## src/rtl/uart_sched_pkg.sv

```systemverilog
// Shared types and constants for the UART Wishbone scheduler.
// Latency: n/a (declarations only).
// Backpressure: n/a.
package uart_sched_pkg;

    typedef enum logic [1:0] {
        IDLE     = 2'd0,
        POLL     = 2'd1,
        RX_READ  = 2'd2,
        TX_WRITE = 2'd3
    } state_t;

    // UART slave register map
    localparam logic ADR_DATA = 1'b0;
    localparam logic ADR_STAT = 1'b1;

    // Status register bit positions
    localparam int ST_TXRDY = 0;
    localparam int ST_RXAV  = 1;

    // Width of the inter-poll gap counter; never narrower than one bit.
    function automatic int gap_width(input int gap);
        return (gap < 1) ? 1 : $clog2(gap + 1);
    endfunction

endpackage

```

## src/rtl/uart_wb_scheduler_rr_arb2.sv

```systemverilog
// Two-way arbiter choosing which transmit requester gets the UART.
// Latency: grant is combinational from req; pointer updates one cycle after upd.
// Backpressure: none; the caller decides when a grant is consumed (upd).
//
// Ports: clk/rst (async active-high), req[1:0] requests, upd strobe with
// upd_idx = index actually served, gnt = winning index.
// Build option UART_SCHED_FIXED_PRIO_EN: requester 0 always wins, no pointer.
module rr_arb2 (
    input  logic       clk,
    input  logic       rst,
    input  logic [1:0] req,
    input  logic       upd,
    input  logic       upd_idx,
    output logic       gnt
);

`ifdef UART_SCHED_FIXED_PRIO_EN
    // Requester 0 wins whenever present; otherwise requester 1.
    assign gnt = ~req[0];

    logic unused_fixed;
    assign unused_fixed = ^{clk, rst, upd, upd_idx, req[1]};
`else
    logic last;   // index granted most recently

    // Reset to 1 so that requester 0 wins the first tie.
    always_ff @(posedge clk or posedge rst) begin
        if (rst) begin
            last <= 1'b1;
        end else if (upd) begin
            last <= upd_idx;
        end
    end

    always_comb begin
        if (req == 2'b11) begin
            gnt = ~last;
        end else begin
            gnt = req[1];
        end
    end
`endif

endmodule

```

## src/rtl/uart_wb_scheduler.sv

```systemverilog
// Wishbone master that polls an 8N1 UART, shares its TX between two requesters
// and drains RX bytes. Latency: one status poll per 2+POLL_GAP cycles; a data
// access follows a poll after one idle cycle. Backpressure: rx_rdy_i low blocks data reads.
//
// Ports: wb_clk_i/wb_rst_i (async active-high); m_* Wishbone master to the UART
// (adr 0 data, adr 1 status); txN_req_i/txN_dat_i in, txN_ack_o pulse out;
// rx_dat_o/rx_vld_o/rx_rdy_i receive stream.
// Build option UART_SCHED_FIXED_PRIO_EN: fixed priority, requester 0 first.
module uart_wb_scheduler
    import uart_sched_pkg::*;
#(
    parameter int POLL_GAP = 0
) (
    input  logic       wb_clk_i,
    input  logic       wb_rst_i,
    output logic       m_adr_o,
    output logic [7:0] m_dat_o,
    input  logic [7:0] m_dat_i,
    output logic       m_we_o,
    output logic       m_stb_o,
    input  logic       m_ack_i,
    input  logic       tx0_req_i,
    input  logic [7:0] tx0_dat_i,
    output logic       tx0_ack_o,
    input  logic       tx1_req_i,
    input  logic [7:0] tx1_dat_i,
    output logic       tx1_ack_o,
    output logic [7:0] rx_dat_o,
    output logic       rx_vld_o,
    input  logic       rx_rdy_i
);

    localparam int GW = gap_width(POLL_GAP);
    localparam logic [GW-1:0] GAP_MAX = GW'(POLL_GAP);

    state_t        state, state_nxt;
    logic [GW-1:0] gap_cnt, gap_nxt;
    logic          adr_nxt, we_nxt, stb_nxt;
    logic [7:0]    dat_nxt;
    logic          ack0_nxt, ack1_nxt;
    logic [7:0]    rx_dat_nxt;
    logic          rx_vld_nxt;
    logic          gnt_idx, gnt_idx_nxt;
    logic          arb_gnt;
    logic          arb_upd;
    logic          acked;

    // An ack only counts while we are strobing.
    assign acked = m_stb_o & m_ack_i;

    rr_arb2 u_arb (
        .clk     (wb_clk_i),
        .rst     (wb_rst_i),
        .req     ({tx1_req_i, tx0_req_i}),
        .upd     (arb_upd),
        .upd_idx (gnt_idx),
        .gnt     (arb_gnt)
    );

    always_ff @(posedge wb_clk_i or posedge wb_rst_i) begin
        if (wb_rst_i) begin
            state     <= IDLE;
            gap_cnt   <= '0;
            m_adr_o   <= 1'b0;
            m_dat_o   <= 8'h00;
            m_we_o    <= 1'b0;
            m_stb_o   <= 1'b0;
            tx0_ack_o <= 1'b0;
            tx1_ack_o <= 1'b0;
            rx_dat_o  <= 8'h00;
            rx_vld_o  <= 1'b0;
            gnt_idx   <= 1'b0;
        end else begin
            state     <= state_nxt;
            gap_cnt   <= gap_nxt;
            m_adr_o   <= adr_nxt;
            m_dat_o   <= dat_nxt;
            m_we_o    <= we_nxt;
            m_stb_o   <= stb_nxt;
            tx0_ack_o <= ack0_nxt;
            tx1_ack_o <= ack1_nxt;
            rx_dat_o  <= rx_dat_nxt;
            rx_vld_o  <= rx_vld_nxt;
            gnt_idx   <= gnt_idx_nxt;
        end
    end

    always_comb begin
        state_nxt   = state;
        gap_nxt     = gap_cnt;
        adr_nxt     = m_adr_o;
        dat_nxt     = m_dat_o;
        we_nxt      = m_we_o;
        stb_nxt     = m_stb_o;
        ack0_nxt    = 1'b0;
        ack1_nxt    = 1'b0;
        rx_dat_nxt  = rx_dat_o;
        rx_vld_nxt  = rx_vld_o;
        gnt_idx_nxt = gnt_idx;
        arb_upd     = 1'b0;

        if (rx_vld_o && rx_rdy_i) begin
            rx_vld_nxt = 1'b0;
        end

        case (state)
            IDLE: begin
                // IDLE is always at least one strobe-low cycle, so the
                // status read can be launched on leaving it.
                if (gap_cnt == GAP_MAX) begin
                    gap_nxt   = '0;
                    state_nxt = POLL;
                    stb_nxt   = 1'b1;
                    adr_nxt   = ADR_STAT;
                    we_nxt    = 1'b0;
                end else begin
                    gap_nxt = gap_cnt + 1'b1;
                end
            end

            POLL: begin
                if (acked) begin
                    stb_nxt = 1'b0;
                    if (m_dat_i[ST_RXAV] && !rx_vld_o) begin
                        state_nxt = RX_READ;
                    end else if (m_dat_i[ST_TXRDY] && (tx0_req_i || tx1_req_i)) begin
                        // Byte is captured at grant; later req changes do not matter.
                        state_nxt   = TX_WRITE;
                        gnt_idx_nxt = arb_gnt;
                        dat_nxt     = arb_gnt ? tx1_dat_i : tx0_dat_i;
                    end else begin
                        state_nxt = IDLE;
                    end
                end
            end

            RX_READ: begin
                // First cycle here is the idle gap after the poll.
                if (!m_stb_o) begin
                    stb_nxt = 1'b1;
                    adr_nxt = ADR_DATA;
                    we_nxt  = 1'b0;
                end else if (m_ack_i) begin
                    stb_nxt    = 1'b0;
                    rx_dat_nxt = m_dat_i;
                    rx_vld_nxt = 1'b1;
                    state_nxt  = IDLE;
                end
            end

            TX_WRITE: begin
                if (!m_stb_o) begin
                    stb_nxt = 1'b1;
                    adr_nxt = ADR_DATA;
                    we_nxt  = 1'b1;
                end else if (m_ack_i) begin
                    stb_nxt   = 1'b0;
                    ack0_nxt  = ~gnt_idx;
                    ack1_nxt  = gnt_idx;
                    arb_upd   = 1'b1;
                    state_nxt = IDLE;
                end
            end

            default: state_nxt = IDLE;
        endcase
    end

endmodule

```

## config.mk

```make
export PLATFORM = asap7
export DESIGN_NAME = uart_wb_scheduler
export DESIGN_NICKNAME = d
export VERILOG_FILES = /design/src/rtl/uart_sched_pkg.sv /design/src/rtl/uart_wb_scheduler_rr_arb2.sv /design/src/rtl/uart_wb_scheduler.sv
export SDC_FILE = /design/constraint.sdc
export NUM_CORES = 1
export LEC_CHECK = 0
export BUFFER_PORTS_ARGS = -buffer_cell BUFx2_ASAP7_75t_R
export CORE_MARGIN = 1
export CORE_UTILIZATION = 29
export CORNER = TC
export DETAILED_ROUTE_END_ITERATION = 10
export PLACE_DENSITY = 0.63
export SYNTH_ARGS = -nofsm -noshare
export SYNTH_HDL_FRONTEND = slang
export SYNTH_SLANG_ARGS = --single-unit
export TNS_END_PERCENT = 30
```

## constraint.sdc

```tcl
# times in ps, capacitances in fF
create_clock -name wb_clk_i -period 750 [get_ports wb_clk_i]
set_clock_uncertainty 20 [all_clocks]
set_input_delay 150 -clock wb_clk_i [delete_from_list [all_inputs] [get_ports wb_clk_i]]
set_output_delay 150 -clock wb_clk_i [all_outputs]
set_load 5 [all_outputs]
```

After elaboration in Yosys (flattened, before gate mapping). Index checks and enable logic that the tools add are counted.

Bits in registers: 27. Input bits: 30. Output and inout port bits: 22. Logic and storage cells: 76.

Add/subtract/negate cells: 1. Equality and inequality tests: 11. Multiplexer cells: 33. Bitwise gates (word level): 4. Reductions and logical operators: 15.

Operators by type and width (count): $mux 1 (22); $mux 2 (6); $reduce_and 4->1 (3); $ne 2x2->1 const B (5); $mux 8 (1); $eq 2x2->1 const B (3); $pmux 1 s3 (2); $pmux 2 s3 (1); $reduce_and 3->1 (2); $ne 2x1->1 const B (2); $logic_and 1x1->1 (3); $not 1->1 (3); $reduce_bool 3->1 (1); $eq 2x1->1 const B (1); $logic_not 2->1 (1); $pmux 1 s2 (1); $reduce_and 2->1 (1); $reduce_bool 2->1 (1); $reduce_or 2->1 (1); $add 1x1->1 const B (1); $and 1x1->1 (1); $logic_not 1->1 (1); $logic_or 1x1->1 (1).

Logic depth before layout (Yosys ltp). Gate-level depths: netlist of the first run.

Depth after elaboration: 6. Gate-level depth with buffers: 6. Mapped depth without buffers: 4.

Modules after synthesis. Synthesis of the first run repeated with hierarchy kept, for this count alone.

Cell total of the unflattened synthesis: 141. Area, all modules: 19.289 um2.

By module, submodules not included: uart_wb_scheduler (instances 1, cells each 134, area each 18.487 um2, seq. area each 9.477 um2); rr_arb2 (instances 1, cells each 7, area each 0.802 um2, seq. area each 0.379 um2).

Worst setup path before layout of the first run. OpenSTA, ideal clock, no wires.

Kind: input-to-reg. Start: in tx1_req_i. End: reg gnt_idx. Library setup time: 24.8 ps. Arrival: 285.1 ps. Data required time: 705.2 ps. Slack: 420.1 ps. Cell stages on the path: 6. Path buffers: 2. Cell sequence: BUFx6f -> OA21x2 -> OA211x2 -> BUFx6f -> AND3x1 -> AOI21x1.

Longest elaborated chain between the ends: 3. Elaborated cells on any way between the ends: 5. Classes of those cells: eq/ne: 1; mux: 1; reduce/logical: 3.

RTL lines: from (decl) (line uart_wb_scheduler.sv:25) `input logic tx1_req_i,`; $logic_or 1x1->1 (line uart_wb_scheduler.sv:126) `end else if (m_dat_i[ST_TXRDY] && (tx0_req_i || tx1_req_i)) begin`; $logic_and 1x1->1 (line uart_wb_scheduler.sv:126); $reduce_and 4->1 (no source line); to (signal assigned) (line uart_wb_scheduler.sv:84) `gnt_idx <= gnt_idx_nxt;`; to (decl) (line uart_wb_scheduler.sv:43) `logic gnt_idx, gnt_idx_nxt;`.

Parallel ways exist; a longest one is shown, timed or not. A chain may end at the register's enable or synchronous reset.

Worst setup path in the final report of the first run.
Start: reg m_stb_o. End: out m_stb_o.

RTL lines: from (decl) (line uart_wb_scheduler.sv:20) `output logic m_stb_o,`; from (signal assigned) (line uart_wb_scheduler.sv:79) `m_stb_o <= stb_nxt;`.

No word-level cell between the ends.

==> run_results.csv, run 1 <==
group,metric,value,unit
clock_tree,h-tree-depth,1,
power,p_int,37.0,uW
floorplanning,die_h,10.1,um
power,switching_share,32.1,%
clock_tree,cts_sinks,26,
setup_path,critPathKind,"flop to primary output",
global_route,grt_max_degree,27,
setup_path,cp_max_fo,4,
clock_tree,cts_buffer_depth,2,
sta,worst_pin_slew,217,ps
yosys,ys_seq_area_share,51.7,%
clock_tree,post_cts_resized,0,
setup_path,r2r_cells,4,
yosys,netlist_instances,135,
run_status,status,"finished clean",
setup_path,cp.required,580,ps
yosys,synth_compound_area_share,28.4,%
clock_tree,clkTransAtPathRegs,40,ps
setup_path,slowest_stage,"DFFASRHQNx1",
setup_path,worstReg2RegEnd,"rx_dat_o[2]",
placement,place_ws,383,ps
layout,fin_nets,240,
layout,nFillCells,360,
sta,grt_setup_unrepaired,"no",
drt,drtIter0Drc,30,
drt,drtPass1Iterations,3,
yosys,yosys.area_share.xor_xnor,0,%
setup_path,arrival,179,ps
setup_path,crit_chain,"INVx2, BUFx2",
yosys,avgSynthCellArea,0.141,um2
drt,drc_errors,0,
yosys,synth_area,19.1,um2
setup_path,cp_num_buf_inv,2,
floorplanning,num_io_pins,52,
sta,timing.final.crit_share,46.5,%
flow_run,max_cap_violations,0,
clock_tree,postCtsSetupRepairBufs,0,
drt,vias_per_cell,5.25,
sta,maxSlewViolCount,0,
placement,dp.cells,263,
setup_path,critPathCapture,"m_stb_o",
yosys,synth_fa_ha_area_share,0,%
layout,drive_above_1_share,41.8,%
global_route,grt_pass1_vias,1338,
yosys,synth-simple-area-share,9.79,%
sta,final_hold_viol_count,0,
power,comb_power_share,19.6,%
setup_path,ff2ff_setup_slack,474,ps
floorplanning,initial_utilization,30.3,%
sta,period_needed,349,ps
clock_tree,cts_tree,"built",
yosys,synth_cell_type_count,22,
setup_path,crit_start,"m_stb_o",
floorplanning,core_area,63.0,um2
drt,wirelength,372,um
sta,setup-violations-final,0,
clock_tree,numCtsBuffers,3,
clock_tree,clock-root-buffer,"BUFx2",
floorplanning,die_w,10.1,um
setup_path,cpPeakStageDelay,80,ps
power,power.leakage,0.0189,uW
drt,post_drt_wl_per_cell,1.40,um
sta,max_slew_margin,32.2,%
global_route,grt_pass1_wl,604,um
setup_path,cp-end-kind,"primary output",
floorplanning,die-area,102,um2
clock_tree,clk_latency,49,ps
layout,finalCoreUtilization,39.9,%
setup_path,critPathTopFamily,"flip-flops",
sta,timing.hold.ws,38.0,ps
layout,num_antenna_cells,0,
sta,setup_ws,401,ps
drt,vias,1397,
global_route,gr-total-overflow,0,
power,ir_drop,0.000588,V
power,p_seq_share,52.0,%
power,clockPowerShare,28.4,%
min_path,worst_hold_path_type,"flop to flop",
placement,gp_congestion,0.511,
sta,fmax,2.87,GHz
layout,finalNonFillerCells,266,
sta,fin_setup_tns,0,ps
yosys,ys_ff_latch,26,
setup_path,cp.depth,2,
placement,hpwl,296,um
clock_tree,ctsHoldBuffers,0,
drt,drtAntennaViolNets,0,
global_route,grt_usage,4.69,%
power,cellPowerDensity,2170,nW/um2
power,p_switching,17.5,uW
yosys,synth_comb_area_leader,"compound AO/OA/AOI/OAI gates",
layout,area_growth,32.0,%
yosys,ys_warn_count,1,
setup_path,critPathLaunchType,"flop",
placement,io_buffers,51,
setup_path,rr_startpoint,"state[0]",
floorplanning,fp-row-count,29,
-- cells by family after synthesis --
family | count (synthesis)
other cells | 1
simple gates | 20
compound gates | 54
buf+inv | 34
flops | 26
-- worst min path at each step --
stage / start / endpoint / slack (ps) / cells past startpoint
after CTS: rx_vld_o / rx_vld_o / 39 / 1
after floorplan: rx_vld_o / rx_vld_o / 38 / 1
after global routing: rx_vld_o / rx_vld_o / 42 / 1
after global placement: rx_vld_o / rx_vld_o / 41 / 1
after detailed placement: rx_vld_o / rx_vld_o / 41 / 1
final: rx_vld_o / rx_vld_o / 38 / 1
-- state kept, by name (all words and copies together) (netlist names) --
register and cells:
gnt_idx 1, m_adr_o 1, m_dat_o 8, m_stb_o 1
m_we_o 1, rx_dat_o 8, rx_vld_o 1, state 2
tx0_ack_o 1, tx1_ack_o 1, u_arb.last 1
-- power by group through the flow --
stage / clock, uW / sequential [uW] / combinational (uW)
final: 15.5 / 28.3 / 10.7
after global routing: 17.0 / 28.4 / 11.4
after CTS: 16.0 / 28.3 / 10.8
after detailed placement: 0 / 29.4 / 10.8
after global placement: 0 / 29.4 / 10.7
after floorplan: 0 / 29.3 / 7.25
-- cell usage after synthesis --
cell / instances / area [um2]
BUFx3: 3 / 0.262
DFFASRHQNx1: 26 / 9.86
AND3x1: 2 / 0.175
AND3x2: 1 / 0.102
BUFx6f: 2 / 0.292
NOR2x1: 2 / 0.175
AO21x1: 22 / 1.92
NAND2x1: 9 / 0.787
NAND2x2: 1 / 0.146
OAI21x1: 2 / 0.233
OR4x1: 1 / 0.102
AO22x1: 1 / 0.131
OR2x4: 1 / 0.117
OA21x2: 17 / 1.74
INVx1: 26 / 1.14
OR3x1: 1 / 0.0875
TIEHIx1: 1 / 0.0437
BUFx2: 1 / 0.0729
INVx2: 2 / 0.117
AND2x2: 2 / 0.175
OA211x2: 9 / 1.05
AOI21x1: 3 / 0.350
-- metrics by stage --
step / total power (uW) / area (um2)
after floorplan: 36.6 / 20.2
final: 54.5 / 25.2
after detailed placement: 40.2 / 24.9
after CTS: 55.1 / 25.2
after global placement: 40.1 / 24.9
after global routing: 56.7 / 25.2
-- area by class of cell --
| class | count | area, um2 | share of cell area, % |
|---|---|---|---|
| tie cells | 26 | 1.14 | 4.52 |
| inverters | 28 | 1.25 | 4.98 |
| flip-flops and latches | 26 | 9.86 | 39.2 |
| well taps | 58 | 1.69 | 6.72 |
| multi-input cells | 74 | 7.29 | 29.0 |
| clock buffers | 3 | 0.219 | 0.869 |
| repair buffers | 51 | 3.72 | 14.8 |
-- worst reg2reg max path, stage by stage, from the launching register on --
cell	delay, ps
DFFASRHQNx1	79
INVx2	17
OR4x1	87
NAND2x1	32
OA21x2	25
-- placed cells by master, fill, tap and decap left out --
| cell type | count |
|---|---|
| OA211x2 | 9 |
| OAI21x1 | 2 |
| AO21x1 | 22 |
| AND3x2 | 1 |
| AND3x1 | 2 |
| BUFx2 | 54 |
| DFFASRHQNx1 | 26 |
| OR3x1 | 1 |
| OR4x1 | 1 |
| INVx1 | 26 |
| AND2x2 | 2 |
| NOR2x1 | 2 |
| NAND2x2 | 1 |
| OR2x4 | 1 |
| AO22x1 | 1 |
| NAND2x1 | 9 |
| INVx2 | 2 |
| TIEHIx1 | 26 |
| OA21x2 | 17 |
| AOI21x1 | 3 |
-- metal layers --
metal	track usage, %	up-vias	wire length (um)
M7	0	-	0
M6	0	0	0
M5	3.04	0	32
M4	1.50	33	27
M3	8.93	63	171
M2	9.62	741	140
M1	-	560	-
Power figures use the tool's default switching activity.
==> run 2, diff against run 1 <==
--- a/config.mk
+++ b/config.mk
@@ -10,7 +10,7 @@
 export CORE_UTILIZATION = 29
 export CORNER = TC
 export DETAILED_ROUTE_END_ITERATION = 10
-export PLACE_DENSITY = 0.63
+export PLACE_DENSITY = 0.65
 export SYNTH_ARGS = -nofsm -noshare
 export SYNTH_HDL_FRONTEND = slang
 export SYNTH_SLANG_ARGS = --single-unit
==> constraint.sdc (replaced) <==
# times in ps, capacitances in fF
create_clock -name wb_clk_i -period 290 [get_ports wb_clk_i]
set_clock_uncertainty 20 [all_clocks]
set_input_delay 58 -clock wb_clk_i [delete_from_list [all_inputs] [get_ports wb_clk_i]]
set_output_delay 58 -clock wb_clk_i [all_outputs]
set_load 5 [all_outputs]
==> run_results.csv, run 2 (synthesis gave the netlist of run 1 again) <==
group,metric,value,unit
floorplanning,initial_utilization,30.3,%
drt,vias_per_cell,5.23,
floorplanning,fp-row-count,29,
layout,drive_above_1_share,45.5,%
min_path,worst_hold_path_type,"primary input to flop",
drt,vias,1464,
power,power.leakage,0.0200,uW
floorplanning,num_io_pins,52,
clock_tree,clkTransAtPathRegs,45,ps
layout,regArea,9.86,um2
power,ir_drop,0.00156,V
placement,gp_congestion,0.510,
clock_tree,numCtsBuffers,3,
layout,num_antenna_cells,0,
layout,final_common_cell,"BUFx2",
setup_path,cpPeakStageDelay,81,ps
drt,drtPass1Iterations,2,
setup_path,cp_max_fo,4,
floorplanning,die_w,10.1,um
sta,final_hold_viol_count,0,
global_route,gr-total-overflow,0,
setup_path,critPathKind,"flop to primary output",
drt,post_drt_wl_per_cell,1.34,um
sta,period_needed,261,ps
setup_path,cp-end-kind,"primary output",
layout,fin_nets,253,
floorplanning,die_h,10.1,um
global_route,grt_max_degree,18,
floorplanning,core_area,63.0,um2
setup_path,critPathLaunchType,"flop",
clock_tree,h-tree-depth,1,
clock_tree,post_cts_resized,0,
setup_path,slowest_stage,"DFFASRHQNx1",
drt,m4_length,35,um
drt,m3_length,178,um
drt,drc_errors,0,
placement,io_buffers,51,
clock_tree,clock-root-buffer,"BUFx2",
floorplanning,die-area,102,um2
sta,maxSlewViolCount,0,
drt,m2_length,137,um
sta,worst_pin_slew,99.4,ps
run_status,status,"finished clean",
global_route,grt_pass1_wl,616,um
sta,timing.final.crit_share,90.1,%
global_route,grt_pass1_vias,1443,
placement,dp.cells,266,
sta,fin_setup_tns,0,ps
sta,setup-violations-final,0,
layout,multi_input_area,7.29,um2
sta,fmax,3.83,GHz
sta,grt_setup_unrepaired,"no",
sta,max_slew_margin,68.9,%
drt,wirelength,376,um
setup_path,cp.required,212,ps
clock_tree,cts_tree,"built",
power,totalPowerFinal,147,uW
setup_path,crit_chain,"INVx2, BUFx2",
drt,drtIter0Drc,31,
layout,nFillCells,355,
layout,area_growth,37.5,%
clock_tree,cts_sinks,26,
drt,drtAntennaViolNets,0,
layout,final_cell_mix,"BUFx2, INVx1, DFFASRHQNx1, TIEHIx1, AO21x1",
global_route,grt_usage,4.76,%
layout,finalNonFillerCells,280,
clock_tree,clk_latency,51,ps
setup_path,arrival,183,ps
layout,reg_top3,"m_dat_o: 8 flops, rx_dat_o: 8 flops, state: 2 flops",
power,cellPowerDensity,5620,nW/um2
flow_run,max_cap_violations,0,
drt,dr.max_layer_used,"M5",
clock_tree,cts_buffer_depth,2,
placement,hpwl,303,um
-- run 2: cell count changes in the layout (fill, tap and decap cells not counted), sizes merged --
cell	previous run	this run
BUF	54	67
INV	28	29
-- run 2: worst paths after layout --
check / startpoint / endpoint / slack, ps / cells past startpoint
setup / recovery: m_stb_o / m_stb_o / 29 / 2
hold / removal: m_dat_i[1] / rx_dat_o[1] / 4 / 2
setup reg to reg: state[1] / m_dat_o[7] / 38 / 3
hold reg to reg: rx_vld_o / rx_vld_o / 38 / 1
max in group asynchronous: wb_rst_i / tx0_ack_o / 150 / 4
min in group asynchronous: wb_rst_i / state[0] / 17 / 3
-- run 2: where the power goes --
part           switching, uW  internal [uW]
Sequential              1.22           71.9
Clock                   31.5           12.3
Combinational           15.6           15.0
-- run 2: through the flow --
step | hold WS (ps) | instance area [um2] | worst slack (ps) | utilization [%]
final | 4.44 | 26.2 | 28.8 | 41.6
after floorplan | 34.8 | 20.2 | 43.9 | -
after detailed placement | 40.6 | 25.2 | 34.6 | 40.0
after global routing | 0.279 | 26.2 | 19.2 | 41.6
after CTS | 0.512 | 26.1 | 26.4 | 41.4
after global placement | 40.4 | 25.2 | 37.0 | 40.0
-- run 2: critical path: cells and delay by family (launching register included) --
family	cells	cell delay (ps)
flops	1	81
buf+inv	2	50
-- run 2: layer usage --
metal  vias up  global-route usage (%)
M1         587                       -
M2         765                    9.59
M3          78                    9.12
M4          34                    2.31
M5           0                    2.41
M6           0                       0
M7           -                       0
-- run 2: what timing repair did --
action,CTS,global route
hold buffers,8,2
setup buffers,0,0
endpoints found under the hold margin,9,2
-- run 2: layout make-up --
type	instances	area share, %
Sequential cell	26	37.6
Tap cell	58	6.45
Inverter	28	4.78
Clock inverter	1	0.278
Multi-Input combinational cell	74	27.8
Tie cell	26	4.34
Clock buffer	3	0.834
Timing Repair Buffer	64	18.0
==> run 3, diff against run 2 <==
--- a/config.mk
+++ b/config.mk
@@ -5,12 +5,13 @@
 export SDC_FILE = /design/constraint.sdc
 export NUM_CORES = 1
 export LEC_CHECK = 0
+export ABC_AREA = 1
 export BUFFER_PORTS_ARGS = -buffer_cell BUFx2_ASAP7_75t_R
 export CORE_MARGIN = 1
 export CORE_UTILIZATION = 29
 export CORNER = TC
 export DETAILED_ROUTE_END_ITERATION = 10
-export PLACE_DENSITY = 0.65
+export PLACE_DENSITY = 0.62
 export SYNTH_ARGS = -nofsm -noshare
 export SYNTH_HDL_FRONTEND = slang
 export SYNTH_SLANG_ARGS = --single-unit
==> constraint.sdc (replaced) <==
# times in ps, capacitances in fF
create_clock -name wb_clk_i -period 260 [get_ports wb_clk_i]
set_clock_uncertainty 20 [all_clocks]
set_input_delay 52 -clock wb_clk_i [delete_from_list [all_inputs] [get_ports wb_clk_i]]
set_output_delay 52 -clock wb_clk_i [all_outputs]
set_load 5 [all_outputs]
==> run_results.csv, run 3 <==
group,metric,value,unit
setup_path,crit_start,"rx_vld_o",
setup_path,cpPeakStageDelay,73,ps
sta,fmax,4.02,GHz
setup_path,cp.depth,2,
sta,max_slew_margin,65.1,%
clock_tree,post_cts_resized,0,
setup_path,critPathTopFamily,"flip-flops",
power,ir_drop,0.00428,V
floorplanning,die_w,10.6,um
setup_path,r2r_cells,5,
floorplanning,num_io_pins,52,
floorplanning,core_area,71.9,um2
yosys,synth_area,21.5,um2
yosys,synth_most_common_cell,"INVx1",
floorplanning,die_h,10.6,um
setup_path,crit_chain,"INVx1, BUFx2",
drt,wirelength,414,um
layout,num_antenna_cells,0,
clock_tree,cts_buffer_depth,2,
layout,final_common_cell,"BUFx2",
min_path,worst_hold_path_type,"primary input to flop",
setup_path,cp_num_buf_inv,2,
sta,timing.final.crit_share,95.6,%
clock_tree,clk_latency,51,ps
yosys,synthFlopType,"DFFASRHQNx1",
global_route,grt_pass1_wl,690,um
yosys,netlist_instances,166,
drt,drc_errors,0,
floorplanning,fp-row-count,31,
setup_path,critPathCapture,"rx_vld_o",
layout,final_cell_mix,"BUFx2, INVx1, NAND2x1, DFFASRHQNx1, TIEHIx1",
drt,drtIter0Drc,12,
layout,area_growth,35.3,%
setup_path,slowest_stage,"DFFASRHQNx1",
floorplanning,initial_utilization,29.9,%
setup_path,cp_max_fo,3,
setup_path,worstReg2RegEnd,"rx_dat_o[1]",
clock_tree,clock-root-buffer,"BUFx2",
sta,period_needed,249,ps
power,power.leakage,0.0181,uW
placement,hpwl,341,um
yosys,yosysTopAreaCellShare,45.8,%
placement,io_buffers,51,
layout,reg_top3,"m_dat_o: 8 flops, rx_dat_o: 8 flops, state: 2 flops",
yosys,ys_seq_area_share,45.8,%
sta,final_hold_viol_count,0,
layout,finalNonFillerCells,316,
clock_tree,cts_tree,"built",
yosys,async_flop_share,100,%
setup_path,critPathLaunchType,"flop",
run_status,status,"finished clean",
yosys,synthTopCellsByCount,"INVx1, DFFASRHQNx1, NAND2x1",
placement,place_ws,30.0,ps
sta,maxSlewViolCount,0,
clock_tree,cts_sinks,26,
setup_path,cp-end-kind,"primary output",
layout,fin_nets,285,
drt,post_drt_wl_per_cell,1.31,um
yosys,ys_ff_latch,26,
floorplanning,die-area,113,um2
setup_path,critPathKind,"flop to primary output",
placement,dp.cells,307,
power,cellPowerDensity,21600,nW/um2
sta,setup-violations-final,0,
sta,worst_pin_slew,112,ps
clock_tree,clkTransAtPathRegs,44,ps
clock_tree,h-tree-depth,1,
drt,vias_per_cell,4.89,
setup_path,arrival,177,ps
placement,gp_congestion,0.528,
drt,drtPass1Iterations,2,
global_route,grt_max_degree,18,
global_route,gr-total-overflow,0,
min_path,hp-start,"m_dat_i[6]",
yosys,synthTopCellsByArea,"DFFASRHQNx1, NAND2x1, AOI21x1",
sta,fin_setup_tns,0,ps
setup_path,ff2ff_setup_slack,27,ps
flow_run,max_cap_violations,0,
global_route,grt_pass1_vias,1554,
clock_tree,numCtsBuffers,3,
yosys,synth_cell_type_count,17,
yosys,yosys.area.top_type,"DFFASRHQNx1",
yosys,avgSynthCellArea,0.130,um2
layout,drive_above_1_share,31.9,%
sta,grt_setup_unrepaired,"no",
sta,timing.hold.ws,5.81,ps
drt,drtAntennaViolNets,0,
yosys,ys_warn_count,1,
setup_path,rr_startpoint,"m_stb_o",
global_route,grt_usage,4.78,%
sta,setup_ws,11.4,ps
drt,vias,1544,
setup_path,cp.required,188,ps
run 3: cell types whose count changed in the layout (fill, tap and decap cells not counted), moves of 4 or more:
cell     delta
NAND2x2     +4
AO21x1      -7
OA211x2     -9
BUFx2       -6
OA21x2     -17
NAND2x1    +17
AND3x1      +5
AOI21x1    +14
INVx1      +19
NOR2x1      +4
run 3: logic make-up (layout without fill, tap and decap cells):
kind of cell           count (synthesis)  in the layout  share of synthesized area [%]
AOI/OAI and AO/OA                     37             37                           18.0
other                                  1             26                          0.203
and+or+nand+nor                       52             52                           24.3
buffers and inverters                 50            113                           11.7
DFF                                   26             26                           45.8
run 3: worst min-delay path by stage:
stage	depth (start not counted)	slack (ps)	end
after floorplan	1	29	m_stb_o
after global placement	1	40	rx_vld_o
after detailed placement	1	40	rx_vld_o
after CTS	3	5	rx_dat_o[3]
after global routing	3	4	rx_dat_o[3]
final	3	6	rx_dat_o[6]
run 3: area by class of cell:
cell class	count	area, um2
Fill cell	380	42.7
Sequential cell	26	9.86
Multi-Input combinational cell	89	9.10
Timing Repair Buffer	62	4.68
Inverter	47	2.14
Tap cell	62	1.81
Tie cell	26	1.14
Clock buffer	4	0.394
run 3: metrics by stage:
| step | utilization (%) | instance area, um2 | total power, uW |
|---|---|---|---|
| after floorplan | - | 22.6 | 490 |
| after global placement | 39.4 | 28.3 | 573 |
| after detailed placement | 39.4 | 28.3 | 576 |
| after CTS | 40.4 | 29.0 | 634 |
| after global routing | 40.5 | 29.1 | 654 |
| final | 40.5 | 29.1 | 628 |
run 3: repair_timing:
item | in CTS | in global routing
setup buffers | 0 | 1
setup endpoints to repair | 0 | 1
hold buffers | 4 | 0
endpoints found under the hold margin | 11 | 0
run 3: metal layers:
metal	vias up	global-route usage [%]	wire, um
M6	0	0	0
M7	-	0	0
M3	74	9.26	189
M5	0	1.66	16
M4	17	2.83	49
M2	813	9.69	158
M1	640	-	-
run 3: report_power, final:
part / internal, uW / total, uW / switching, uW / leakage [uW]
Sequential: 190 / 212 / 21.7 / 0.00442
Combinational: 126 / 357 / 231 / 0.0132
Clock: 24.9 / 59.6 / 34.7 / 0.000443
run 3: tightest hold or removal path: cells and delay by family:
family	cells	cell delay, ps
compound gates	1	18
buf+inv	1	15
simple gates	1	14
